### config.mk
export PLATFORM = asap7
export DESIGN_NAME = core_load_store_unit
export DESIGN_NICKNAME = d
export VERILOG_FILES = /design/src/rtl/core_pkg.sv /design/src/rtl/core_lsu_align.sv /design/src/rtl/core_load_store_unit.sv
export SDC_FILE = /design/constraint.sdc
export NUM_CORES = 1
export LEC_CHECK = 0
export BUFFER_PORTS_ARGS = -buffer_cell BUFx2_ASAP7_75t_R
export CAP_MARGIN = 5
export CORE_UTILIZATION = 50
export CORNER = TC
export CTS_CLUSTER_SIZE = 28
export DETAILED_ROUTE_END_ITERATION = 7
export GPL_TIMING_DRIVEN = 0
export PLACE_DENSITY = 0.74
export SYNTH_ARGS = -nofsm -noshare
export SYNTH_HDL_FRONTEND = slang
export SYNTH_SLANG_ARGS = --single-unit
### constraint.sdc
# times in ps, capacitances in fF
create_clock -name clk -period 1750 [get_ports clk]
set_input_delay 87.5 -clock clk [delete_from_list [all_inputs] [get_ports clk]]
set_output_delay 87.5 -clock clk [all_outputs]
set_load 5 [all_outputs]
### src/rtl/core_pkg.sv
// Shared core definitions used by the load/store unit: opcodes, funct3 size
// encodings, exception causes and the LSU state type.
package core_pkg;

  localparam logic [6:0] OP_LOAD  = 7'b0000011;
  localparam logic [6:0] OP_STORE = 7'b0100011;

  localparam logic [2:0] F3_B  = 3'b000;
  localparam logic [2:0] F3_H  = 3'b001;
  localparam logic [2:0] F3_W  = 3'b010;
  localparam logic [2:0] F3_D  = 3'b011;
  localparam logic [2:0] F3_BU = 3'b100;
  localparam logic [2:0] F3_HU = 3'b101;
  localparam logic [2:0] F3_WU = 3'b110;

  localparam logic [3:0] CAUSE_ILLEGAL     = 4'd2;
  localparam logic [3:0] CAUSE_LD_MISALIGN = 4'd4;
  localparam logic [3:0] CAUSE_LD_FAULT    = 4'd5;
  localparam logic [3:0] CAUSE_ST_MISALIGN = 4'd6;
  localparam logic [3:0] CAUSE_ST_FAULT    = 4'd7;

  typedef enum logic [1:0] {
    S_IDLE = 2'd0,
    S_REQ  = 2'd1,
    S_WAIT = 2'd2,
    S_RESP = 2'd3
  } lsu_state_t;

  // size is funct3[1:0]: 0 byte, 1 half, 2 word, 3 double
  function automatic logic misaligned(input logic [1:0] size, input logic [2:0] off);
    case (size)
      2'd0:    return 1'b0;
      2'd1:    return off[0];
      2'd2:    return |off[1:0];
      default: return |off;
    endcase
  endfunction

endpackage

### src/rtl/core_lsu_align.sv
// Lane alignment for the LSU: store byte enables/data shifted to the access
// offset, and load data shifted down and sign/zero-extended by funct3.
module core_lsu_align
  import core_pkg::*;
(
  input  logic [2:0]  funct3,
  input  logic [2:0]  off,
  input  logic [63:0] store_data,
  input  logic [63:0] rdata,
  output logic [7:0]  be,
  output logic [63:0] wdata,
  output logic [63:0] load_val
);

  logic [7:0]  be_base;
  logic [63:0] x;

  always_comb begin
    case (funct3[1:0])
      2'b00:   be_base = 8'h01;
      2'b01:   be_base = 8'h03;
      2'b10:   be_base = 8'h0F;
      default: be_base = 8'hFF;
    endcase
    be    = be_base << off;
    wdata = store_data << {off, 3'b000};
    x     = rdata >> {off, 3'b000};
    case (funct3)
      F3_B:    load_val = {{56{x[7]}}, x[7:0]};
      F3_H:    load_val = {{48{x[15]}}, x[15:0]};
      F3_W:    load_val = {{32{x[31]}}, x[31:0]};
      F3_D:    load_val = x;
      F3_BU:   load_val = {56'b0, x[7:0]};
      F3_HU:   load_val = {48'b0, x[15:0]};
      F3_WU:   load_val = {32'b0, x[31:0]};
      default: load_val = x;
    endcase
  end

endmodule

### src/rtl/core_load_store_unit.sv
// RV64 load/store unit: one outstanding req/gnt/rvalid transaction per access.
// Optional LSU_TIMEOUT_EN macro adds a wait-cycle limit raising an access fault.
//   state  | meaning
//   IDLE   | req_ready=1, waiting to accept
//   REQ    | mem_req held until mem_gnt
//   WAIT   | granted, waiting for mem_rvalid
//   RESP   | one-cycle resp_valid / exception report
module core_load_store_unit
  import core_pkg::*;
#(
  parameter int TIMEOUT_CYCLES = 255
) (
  input  logic        clk,
  input  logic        rst,
  input  logic        req_valid,
  output logic        req_ready,
  input  logic [6:0]  req_opcode,
  input  logic [2:0]  req_funct3,
  input  logic [63:0] req_addr,
  input  logic [63:0] req_store_data,
  input  logic [4:0]  req_rd,
  output logic        mem_req,
  input  logic        mem_gnt,
  output logic [63:0] mem_addr,
  output logic        mem_we,
  output logic [7:0]  mem_be,
  output logic [63:0] mem_wdata,
  input  logic        mem_rvalid,
  input  logic [63:0] mem_rdata,
  input  logic        mem_err,
  output logic        resp_valid,
  output logic        resp_wr_en,
  output logic [4:0]  resp_rd,
  output logic [63:0] load_data,
  output logic        exc_valid,
  output logic [3:0]  exc_cause,
  output logic [63:0] exc_tval
);

  lsu_state_t  state;
  logic        is_store_q;
  logic [2:0]  funct3_q;
  logic [63:0] addr_q;
  logic [63:0] sdata_q;
  logic [4:0]  rd_q;
  logic        req_ready_q;
  logic        mem_req_q;
  logic        resp_valid_q;
  logic        resp_wr_en_q;
  logic [4:0]  resp_rd_q;
  logic [63:0] load_data_q;
  logic        exc_valid_q;
  logic [3:0]  exc_cause_q;
  logic [63:0] exc_tval_q;

  logic [7:0]  be;
  logic [63:0] wdata;
  logic [63:0] load_val;

  logic        accept;
  logic        in_load;
  logic        in_store;
  logic        in_illegal;
  logic        in_misalign;
  logic        mem_done;
  logic        timeout_hit;
  logic        done;
  logic        done_exc;
  logic [3:0]  done_cause;
  logic [63:0] done_tval;
  logic        done_wr_en;

  core_lsu_align u_align (
    .funct3     (funct3_q),
    .off        (addr_q[2:0]),
    .store_data (sdata_q),
    .rdata      (mem_rdata),
    .be         (be),
    .wdata      (wdata),
    .load_val   (load_val)
  );

`ifdef LSU_TIMEOUT_EN
  localparam int CNT_W = ($clog2(TIMEOUT_CYCLES + 1) > 8) ? $clog2(TIMEOUT_CYCLES + 1) : 8;
  logic [CNT_W-1:0] wait_cnt;

  // Only IDLE leads to REQ, so clearing in IDLE is clearing on entry to REQ.
  always_ff @(posedge clk or posedge rst) begin
    if (rst)
      wait_cnt <= '0;
    else if (state == S_REQ || state == S_WAIT)
      wait_cnt <= wait_cnt + 1'b1;
    else
      wait_cnt <= '0;
  end

  assign timeout_hit = (state == S_REQ || state == S_WAIT) &&
                       (wait_cnt == CNT_W'(TIMEOUT_CYCLES - 1));
`else
  assign timeout_hit = 1'b0;
`endif

  always_comb begin
    accept      = (state == S_IDLE) && req_valid;
    in_load     = (req_opcode == OP_LOAD);
    in_store    = (req_opcode == OP_STORE);
    in_illegal  = !(in_load || in_store) ||
                  (in_load && req_funct3 == 3'b111) ||
                  (in_store && req_funct3[2]);
    in_misalign = misaligned(req_funct3[1:0], req_addr[2:0]);
    mem_done    = ((state == S_REQ && mem_gnt) || state == S_WAIT) && mem_rvalid;

    done       = 1'b0;
    done_exc   = 1'b0;
    done_cause = 4'd0;
    done_tval  = 64'd0;
    done_wr_en = 1'b0;
    if (accept) begin
      if (in_illegal) begin
        done       = 1'b1;
        done_exc   = 1'b1;
        done_cause = CAUSE_ILLEGAL;
        done_tval  = req_addr;
      end else if (in_misalign) begin
        done       = 1'b1;
        done_exc   = 1'b1;
        done_cause = in_store ? CAUSE_ST_MISALIGN : CAUSE_LD_MISALIGN;
        done_tval  = req_addr;
      end
    end else if (mem_done) begin
      done       = 1'b1;
      done_exc   = mem_err;
      done_cause = mem_err ? (is_store_q ? CAUSE_ST_FAULT : CAUSE_LD_FAULT) : 4'd0;
      done_tval  = mem_err ? addr_q : 64'd0;
      done_wr_en = !is_store_q && !mem_err && (rd_q != 5'd0);
    end else if (timeout_hit) begin
      done       = 1'b1;
      done_exc   = 1'b1;
      done_cause = is_store_q ? CAUSE_ST_FAULT : CAUSE_LD_FAULT;
      done_tval  = addr_q;
    end
  end

  always_ff @(posedge clk or posedge rst) begin
    if (rst) begin
      state        <= S_IDLE;
      is_store_q   <= 1'b0;
      funct3_q     <= 3'd0;
      addr_q       <= 64'd0;
      sdata_q      <= 64'd0;
      rd_q         <= 5'd0;
      req_ready_q  <= 1'b1;
      mem_req_q    <= 1'b0;
      resp_valid_q <= 1'b0;
      resp_wr_en_q <= 1'b0;
      resp_rd_q    <= 5'd0;
      load_data_q  <= 64'd0;
      exc_valid_q  <= 1'b0;
      exc_cause_q  <= 4'd0;
      exc_tval_q   <= 64'd0;
    end else begin
      // Response fields live for exactly the RESP cycle.
      resp_valid_q <= 1'b0;
      resp_wr_en_q <= 1'b0;
      resp_rd_q    <= 5'd0;
      load_data_q  <= 64'd0;
      exc_valid_q  <= 1'b0;
      exc_cause_q  <= 4'd0;
      exc_tval_q   <= 64'd0;

      if (accept) begin
        is_store_q <= in_store;
        funct3_q   <= req_funct3;
        addr_q     <= req_addr;
        sdata_q    <= req_store_data;
        rd_q       <= req_rd;
      end

      if (done) begin
        state        <= S_RESP;
        req_ready_q  <= 1'b0;
        mem_req_q    <= 1'b0;
        resp_valid_q <= 1'b1;
        resp_wr_en_q <= done_wr_en;
        resp_rd_q    <= accept ? req_rd : rd_q;
        load_data_q  <= (done_exc || is_store_q) ? 64'd0 : load_val;
        exc_valid_q  <= done_exc;
        exc_cause_q  <= done_cause;
        exc_tval_q   <= done_tval;
      end else begin
        case (state)
          S_IDLE: begin
            if (accept) begin
              state       <= S_REQ;
              req_ready_q <= 1'b0;
              mem_req_q   <= 1'b1;
            end
          end
          S_REQ: begin
            if (mem_gnt) begin
              state     <= S_WAIT;
              mem_req_q <= 1'b0;
            end
          end
          S_WAIT: ;
          S_RESP: begin
            state       <= S_IDLE;
            req_ready_q <= 1'b1;
          end
        endcase
      end
    end
  end

  assign req_ready  = req_ready_q;
  assign mem_req    = mem_req_q;
  assign mem_addr   = {addr_q[63:3], 3'b000};
  assign mem_we     = mem_req_q & is_store_q;
  assign mem_be     = mem_req_q ? be : 8'h00;
  assign mem_wdata  = wdata;
  assign resp_valid = resp_valid_q;
  assign resp_wr_en = resp_wr_en_q;
  assign resp_rd    = resp_rd_q;
  assign load_data  = load_data_q;
  assign exc_valid  = exc_valid_q;
  assign exc_cause  = exc_cause_q;
  assign exc_tval   = exc_tval_q;

endmodule

==> flow_summary.json, run 1 <==
{
  "viasPerCell": 7.55,
  "cts_made_buffers": 17,
  "max-vdd-ir-drop_v": 0.00193,
  "async_reset_ff_frac": 1.00,
  "hold_start": "req_addr[40]",
  "die_w_um": 23.7,
  "fp.dieH_um": 23.7,
  "clk_latency_ps": 86,
  "crit-reg2reg-launch": "addr_q[0]$_DFFE_PP0P_",
  "synth_area_leaders": "DFFASRHQNx1 45%, OA21x2 10%, BUFx2 6.4%, INVx1 4.9%, AND2x2 4.6%",
  "ys.flop_type": "DFFASRHQNx1",
  "routedWlPerCell_um": 2.80,
  "gp_congestion": 0.666,
  "dp_cells": 2723,
  "reg2reg_slack_ps": 1382,
  "vias": 20800,
  "io_pins": 492,
  "finalCriticalPeriod_ps": 557,
  "cts_root_buf": "BUFx8",
  "dieArea_um2": 562,
  "track_usage": 0.160,
  "hp-class": "primary input to flip-flop",
  "cp_max_fo": 10,
  "path_clk_slew_ps": 19,
  "reg2regPathDepth": 7,
  "synth_cell_types": 31,
  "skew_ps": 9.76,
  "place_hpwl_um": 6200,
  "post-route-period-util": 0.318,
  "overflow": 0,
  "fp-row-count": 80,
  "maxCapViolCount": 0,
  "drive_gt1_frac": 0.465,
  "powerDensity_nw_per_um2": 4300,
  "drt_pass1_iterations": 4,
  "yosys-top-cells-count": "280 x DFFASRHQNx1, 266 x INVx1, 232 x OA21x2",
  "holdBufCountCts": 0,
  "cts_tree": "done",
  "grt_pass1_wl_um": 11100,
  "synth_top_area_share": 0.451,
  "setup_viol": 0,
  "max_stage_delay_ps": 70,
  "slew_headroom": 0.606,
  "holdPathStages": 2,
  "holdPathEnd": "exc_tval[40]$_DFF_PP0_",
  "status": "completed",
  "power_leakage_nw": 222,
  "syn_inst": 1789,
  "worst_pin_slew_ps": 126,
  "cp_common_cell": "BUFx2",
  "maxClockFrequency_mhz": 1790,
  "cp-start-kind": "flip-flop",
  "power_mw": 1.28,
  "layoutNonFillerInstCount": 2752,
  "postCtsSetupBuffers": 0,
  "grt_setup_unrepaired": "false",
  "timing.final.ws_setup_ps": 1193,
  "r2r-end": "load_data[12]$_DFF_PP0_",
  "worstSetupEndpointType": "primary output",
  "cp_cell_sequence": "BUFx2, BUFx2, BUFx2, BUFx2, NOR2x1, AO21x1, AO21x1, OA21x2, BUFx2",
  "first_global_vias": 18900,
  "post-synth-top-area-cell": "DFFASRHQNx1",
  "cts_buffer_depth": 3,
  "hold_viol_final": 0,
  "fp.coreArea_um2": 468,
  "synth_seq_cells": 280,
  "routed_wirelength_um": 7710,
  "nets": 2795,
  "synth-warning-count": 1,
  "ant_nets": 0,
  "grt_max_degree": 61,
  "cts_sinks": 280,
  "port_buffers": 487,
  "final.setup.tns_ps": 0,
  "syn_area_per_cell_um2": 0.132,
  "drc": 0,
  "crit_required_ps": 1663,
  "critical_path_class": "flip-flop to primary output",
  "cts-htree-levels": 1,
  "syn_area_um2": 236,
  "synth-seq-area-share": 0.451,
  "initial_core_util": 0.504,
  "drt_iter0_drc": 487,
  "antenna_cells": 0,
  "syn2layout_area_growth_pct": 26.0,
  "critPathSlowestCell": "DFFASRHQNx1",
  "pre_cts_slack_ps": 1291,
  "drv_slew": 0,
  "cts-resized-gates": 0,
  "arrival_ps": 470,
  "yosysMostFrequentCell": "DFFASRHQNx1"
}
placed cells by master (no fill, tap or decap), types with 25 or more instances in the layout:
| cell type | n |
|---|---|
| AND2x2 | 125 |
| OR3x1 | 104 |
| INVx1 | 265 |
| AO32x1 | 71 |
| TIEHIx1 | 280 |
| OA21x2 | 232 |
| NOR2x1 | 70 |
| AO21x1 | 123 |
| BUFx2 | 699 |
| AND3x1 | 29 |
| OA211x2 | 68 |
| DFFASRHQNx1 | 280 |
| NAND2x1 | 95 |
| OR2x2 | 25 |
final cells by class:
class / count / area, µm²
Timing Repair Buffer: 492 / 37.7
Fill cell: 2643 / 171
Clock buffer: 27 / 6.37
Clock inverter: 2 / 0.160
Sequential cell: 280 / 106
Multi-Input combinational cell: 1029 / 102
Tie cell: 284 / 12.4
Tap cell: 160 / 4.67
Buffer: 212 / 15.8
Inverter: 266 / 11.7
logic make-up (layout without fill, tap and decap cells):
group	count (synthesis)	count (layout)	share of synthesized area
compound gates	575	575	0.263
buf+inv	478	999	0.117
simple gates	454	454	0.169
flops	280	280	0.451
other cells	2	284	0.000371
report_power, final:
group          switching [mW]  total (mW)  internal [mW]
combinational           0.484       0.833          0.349
sequential             0.0386       0.302          0.264
clock                  0.0647       0.140         0.0754
how the worst max path moves through the flow:
stage | from | endpoint | slack [ps] | cells past startpoint
floorplan | rst | req_ready$_DFFE_PP1P_ | 600 | 1
global placement | rst | req_ready$_DFFE_PP1P_ | 317 | 2
detailed placement | addr_q[0]$_DFFE_PP0P_ | mem_wdata[61] | 1291 | 9
CTS | addr_q[0]$_DFFE_PP0P_ | mem_wdata[61] | 1194 | 9
global route | addr_q[0]$_DFFE_PP0P_ | mem_wdata[61] | 1179 | 9
finish | addr_q[0]$_DFFE_PP0P_ | mem_wdata[61] | 1193 | 9
critical path: cells and delay by family, from the launching register on:
| kind | cells | cell delay (ps) |
|---|---|---|
| DFF | 1 | 70 |
| AOI/OAI and AO/OA | 3 | 83 |
| and+or+nand+nor | 1 | 18 |
| buffers and inverters | 5 | 208 |
sequential cells by signal (all words and copies together) (netlist names), 2 cells and up:
register	cells
rd_q	5
load_data	64
exc_cause	3
sdata_q	64
resp_rd	5
addr_q	64
funct3_q	3
exc_tval	64
state	2
metrics by stage:
| step | utilization | hold WS, ps | cell area, µm² |
|---|---|---|---|
| floorplan | - | 68.3 | 248 |
| global placement | 0.616 | 71.3 | 288 |
| detailed placement | 0.621 | 71.3 | 290 |
| CTS | 0.635 | 15.9 | 297 |
| global route | 0.635 | 11.1 | 297 |
| finish | 0.635 | 17.9 | 297 |
metal layers:
metal | GRT usage | wire (µm)
M6 | 0 | 3
M4 | 0.0730 | 1300
M5 | 0.0515 | 431
M3 | 0.320 | 3590
M7 | 0 | 0
M2 | 0.345 | 2390
(Power assumes the default switching activity.)
==> inputs of run 2 (changes only) <==
Clock period 1750 ps to 531 ps, I/O delays scaled along.
==> flow_summary.json, run 2 (synthesis results as in run 1) <==
{
  "fp.dieH_um": 23.7,
  "drv_slew": 0,
  "critical_path_class": "flip-flop to primary output",
  "pwr-share-clk": 0.105,
  "fin_area_um2": 325,
  "cp_max_fo": 10,
  "finalCoreUtilization": 0.695,
  "grt_pass1_wl_um": 12000,
  "nets": 3198,
  "cts-htree-levels": 1,
  "holdWs_ps": 2.80,
  "slew_headroom": 0.383,
  "fp.coreArea_um2": 468,
  "worst_pin_slew_ps": 197,
  "drt_pass1_iterations": 4,
  "routed_wirelength_um": 8300,
  "cts_tree": "done",
  "initial_core_util": 0.504,
  "final.setup.tns_ps": 0,
  "max-vdd-ir-drop_v": 0.00606,
  "finalCriticalPeriod_ps": 496,
  "post-route-period-util": 0.935,
  "die_w_um": 23.7,
  "skew_ps": 7.71,
  "drive_gt1_frac": 0.537,
  "path_clk_slew_ps": 16,
  "swShare": 0.458,
  "cts-resized-gates": 0,
  "maxCapViolCount": 0,
  "powerDensity_nw_per_um2": 13400,
  "place_area_um2": 289,
  "drc": 0,
  "dieArea_um2": 562,
  "power_frac_seq": 0.229,
  "fp-row-count": 80,
  "clk_latency_ps": 85,
  "hp-class": "primary input to flip-flop",
  "syn2layout_area_growth_pct": 38.0,
  "routedWlPerCell_um": 2.63,
  "layoutNonFillerInstCount": 3153,
  "grt_max_degree": 104,
  "p_int_mw": 2.36,
  "power_leakage_nw": 250,
  "cp-start-kind": "flip-flop",
  "ant_nets": 0,
  "hold_viol_final": 0,
  "first_global_vias": 21400,
  "port_buffers": 487,
  "crit_required_ps": 504,
  "critical-path-top-delay-family": "buffers and inverters",
  "pre_cts_slack_ps": 129,
  "cts_sinks": 280,
  "final_common_cell": "BUFx2",
  "power_mw": 4.36,
  "final_cell_mix": "1,102 x BUFx2, 280 x DFFASRHQNx1, 280 x TIEHIx1",
  "regArea_um2": 106,
  "critPathSlowestCell": "DFFASRHQNx1",
  "dp_cells": 2720,
  "maxClockFrequency_mhz": 2010,
  "share_comb_of_total_power": 0.666,
  "cts_buffer_depth": 3,
  "io_pins": 492,
  "antenna_cells": 0,
  "overflow": 0,
  "arrival_ps": 470,
  "multiInputGateArea_um2": 102,
  "place_hpwl_um": 6190,
  "drt_iter0_drc": 491,
  "status": "completed",
  "setup_viol": 0,
  "cts_made_buffers": 17,
  "track_usage": 0.171,
  "cts_root_buf": "BUFx8",
  "timing.final.ws_setup_ps": 34.7,
  "cp_cell_sequence": "BUFx2, BUFx2, BUFx2, BUFx2, NOR2x1, AO21x1, AO21x1, OA21x2, BUFx2",
  "grt_setup_unrepaired": "false",
  "cp_num_buf_inv": 5,
  "max_stage_delay_ps": 69,
  "n_fill_cell": 2360,
  "worstSetupEndpointType": "primary output",
  "p_sw_mw": 2.00,
  "viasPerCell": 7.29,
  "gp_congestion": 0.659,
  "cp_common_cell": "BUFx2",
  "vias": 23000
}
==> run 2: worst paths after layout <==
kind | from | to | slack (ps) | depth (start not counted)
max in group asynchronous | rst | load_data[51]$_DFF_PP0_ | 351 | 6
hold / removal | req_store_data[34] | sdata_q[34]$_DFFE_PP0P_ | 3 | 4
setup / recovery | addr_q[0]$_DFFE_PP0P_ | mem_wdata[56] | 35 | 9
setup reg to reg | addr_q[0]$_DFFE_PP0P_ | load_data[1]$_DFF_PP0_ | 156 | 9
hold reg to reg | req_ready$_DFFE_PP1P_ | req_ready$_DFFE_PP1P_ | 74 | 2
min in group asynchronous | rst | addr_q[20]$_DFFE_PP0P_ | 12 | 5
==> run 2: tightest hold or removal path, cell delays in order <==
cell	delay (ps)
BUFx2	15
BUFx2	18
OR3x1	28
OA21x2	17
==> run 2: final cells by class <==
class,instances,area share
Buffer,212,0.0487
Sequential cell,280,0.327
Inverter,266,0.0361
Tie cell,284,0.0382
Clock buffer,23,0.0182
Timing Repair Buffer,895,0.203
Tap cell,160,0.0144
Clock inverter,4,0.00121
Multi-Input combinational cell,1029,0.313
==> run 2: power groups by stage <==
stage	logic (mW)	registers, mW	clock network [mW]
2_1_floorplan	2.09	0.982	0
3_3_place_gp	2.69	1.01	0
3_5_place_dp	2.71	1.01	0
4_1_cts	2.85	0.994	0.459
5_1_grt	2.98	1.01	0.473
6_report	2.90	0.997	0.456
==> run 2: metal layers <==
| metal | part of all wire | track usage | wire length, µm |
|---|---|---|---|
| M4 | 0.17 | 0.0720 | 1420 |
| M5 | 0.056 | 0.0572 | 462 |
| M7 | 0.00060 | 0.00100 | 5 |
| M3 | 0.48 | 0.350 | 3960 |
| M6 | 0 | 0 | 0 |
| M2 | 0.29 | 0.360 | 2450 |
==> run 2: what timing repair did <==
action | in CTS | in global routing
setup buffers | 0 | 0
hold buffers | 396 | 10
endpoints found under the hold margin | 311 | 10
==> inputs of run 3 (changes only) <==
Settings changed: ABC_AREA set to 1, CELL_PAD_IN_SITES_DETAIL_PLACEMENT set to 1, CELL_PAD_IN_SITES_GLOBAL_PLACEMENT set to 1, CORE_UTILIZATION 50 to 42, GPL_TIMING_DRIVEN 0 to unset, PLACE_DENSITY 0.74 to 0.79.
==> flow_summary.json, run 3 <==
{
  "first_global_vias": 21000,
  "routed_wirelength_um": 9030,
  "powerDensity_nw_per_um2": 13700,
  "swShare": 0.496,
  "critical_path_class": "flip-flop to primary output",
  "cp_max_fo": 38,
  "track_usage": 0.158,
  "crit_required_ps": 504,
  "cts-htree-levels": 1,
  "max-vdd-ir-drop_v": 0.00514,
  "vias": 22400,
  "cts_made_buffers": 18,
  "arrival_ps": 487,
  "holdWs_ps": 0.260,
  "reg2regPathDepth": 8,
  "r2r-end": "load_data[36]$_DFF_PP0_",
  "final_cell_mix": "1,055 x BUFx2, 353 x INVx1, 280 x DFFASRHQNx1, 280 x TIEHIx1, 258 x AO21x1",
  "drv_slew": 93,
  "timing.final.ws_setup_ps": 17.5,
  "syn_area_um2": 236,
  "grt_max_degree": 163,
  "wl_m4_um": 1230,
  "hold_viol_final": 0,
  "holdPathStages": 5,
  "grt_pass1_wl_um": 13100,
  "synth_top_area_share": 0.449,
  "pwr-share-clk": 0.116,
  "gp_congestion": 0.592,
  "cp-start-kind": "flip-flop",
  "setup_viol": 0,
  "drt_pass1_iterations": 4,
  "finalCoreUtilization": 0.589,
  "cts_root_buf": "BUFx8",
  "slew_headroom": -0.249,
  "path_clk_slew_ps": 18,
  "m2_length_um": 2820,
  "worstSetupEndpointType": "primary output",
  "synth-seq-area-share": 0.449,
  "io_pins": 492,
  "share_comb_of_total_power": 0.640,
  "final.setup.tns_ps": 0,
  "ant_nets": 0,
  "dp_cells": 2604,
  "initial_core_util": 0.425,
  "critPathSlowestCell": "DFFASRHQNx1",
  "yosysMostFrequentCell": "INVx1",
  "power_frac_seq": 0.244,
  "syn2layout_area_growth_pct": 38.5,
  "cp_cell_sequence": "INVx2, BUFx4f, NOR2x1, INVx1, OA21x2, AOI21x1, BUFx2",
  "failed_checks": "max-slew violations",
  "place_area_um2": 278,
  "fp.dieH_um": 25.7,
  "clk_latency_ps": 95,
  "nets": 3232,
  "fin_area_um2": 327,
  "post-route-period-util": 0.967,
  "p_int_mw": 2.26,
  "maxCapViolCount": 0,
  "critical-path-top-delay-family": "buffers and inverters",
  "cts_tree": "done",
  "synth_cell_types": 35,
  "async_reset_ff_frac": 1.00,
  "cts_sinks": 280,
  "holdPathEnd": "load_data[7]$_DFF_PP0_",
  "status": "complete, but fails checks",
  "die_w_um": 25.7,
  "antenna_cells": 0,
  "drc": 0,
  "p_sw_mw": 2.22,
  "synth_seq_cells": 280,
  "worst_pin_slew_ps": 400,
  "layoutNonFillerInstCount": 3205,
  "syn_inst": 1824,
  "pre_cts_slack_ps": 83.6,
  "viasPerCell": 6.98,
  "port_buffers": 487,
  "path_depth": 7,
  "fp.coreArea_um2": 556,
  "routed-wl-m3_um": 4550,
  "power_leakage_nw": 229,
  "reg2reg_slack_ps": 59,
  "hold_start": "mem_rdata[15]",
  "maxClockFrequency_mhz": 1950,
  "fp-row-count": 87,
  "synth_area_leaders": "DFFASRHQNx1 45%, AO21x1 9.5%, NOR2x1 7.8%, INVx1 6.6%, BUFx2 5.1%",
  "synth-warning-count": 1,
  "overflow": 0,
  "power_mw": 4.49,
  "crit-reg2reg-launch": "addr_q[0]$_DFFE_PP0P_",
  "grt_setup_unrepaired": "false",
  "cts_buffer_depth": 3,
  "drive_gt1_frac": 0.415,
  "place_hpwl_um": 5520,
  "cp_num_buf_inv": 4,
  "routedWlPerCell_um": 2.82,
  "finalCriticalPeriod_ps": 513,
  "post-synth-top-area-cell": "DFFASRHQNx1",
  "drt_iter0_drc": 570,
  "ys.flop_type": "DFFASRHQNx1",
  "syn_area_per_cell_um2": 0.130,
  "hp-class": "primary input to flip-flop",
  "final_common_cell": "BUFx2",
  "skew_ps": 13.1,
  "dieArea_um2": 662,
  "yosys-top-cells-count": "355 x INVx1, 280 x DFFASRHQNx1, 258 x AO21x1",
  "max_stage_delay_ps": 81
}
## run 3: area by class of cell
class	instances	area, µm²
Inverter	360	16.0
Multi-Input combinational cell	997	99.8
Timing Repair Buffer	1078	80.1
Fill cell	4403	228
Tap cell	174	5.07
Tie cell	284	12.4
Clock buffer	25	6.69
Sequential cell	280	106
Clock inverter	7	1.20
## run 3: power by group through the flow
stage                     clock network, mW  logic, mW  registers, mW
final                                 0.522       2.87           1.09
after global routing                  0.540       2.95           1.10
after CTS                             0.520       2.78           1.07
after detailed placement                  0       2.59           1.08
after global placement                    0       2.57           1.08
after floorplan                           0       2.14           1.05
## run 3: logic make-up after synthesis
family	share of synthesized area
buffers and inverters	0.129
other	0.000370
AO/OA/AOI/OAI	0.247
AND/OR/NAND/NOR	0.175
flip-flops	0.449
## run 3: worst register-to-register path: cells and delay by family, from the launching register on
kind	cells	stage delay, ps
simple gates	4	194
buf+inv	1	63
flops	1	81
compound gates	3	106
## run 3: worst max-delay path by stage
stage / start / end / slack (ps)
6_report: addr_q[2]$_DFFE_PP0P_ / mem_be[6] / 18
5_1_grt: addr_q[2]$_DFFE_PP0P_ / mem_be[6] / 4
4_1_cts: addr_q[0]$_DFFE_PP0P_ / mem_wdata[39] / 7
3_5_place_dp: addr_q[2]$_DFFE_PP0P_ / load_data[36]$_DFF_PP0_ / 84
3_3_place_gp: addr_q[2]$_DFFE_PP0P_ / load_data[40]$_DFF_PP0_ / 94
2_1_floorplan: rst / req_ready$_DFFE_PP1P_ / 147
## run 3: timing repair
action / CTS / global route
setup buffers: 0 / 1
hold buffers: 528 / 39
setup endpoints to repair: 0 / 15
gates resized for setup: 0 / 5
endpoints found under the hold margin: 379 / 87
## run 3: layer usage
layer	vias up	global-route usage
M3	2054	0.336
M7	-	0
M6	0	0
M1	7816	-
M5	4	0.0463
M4	361	0.0588
M2	12100	0.332
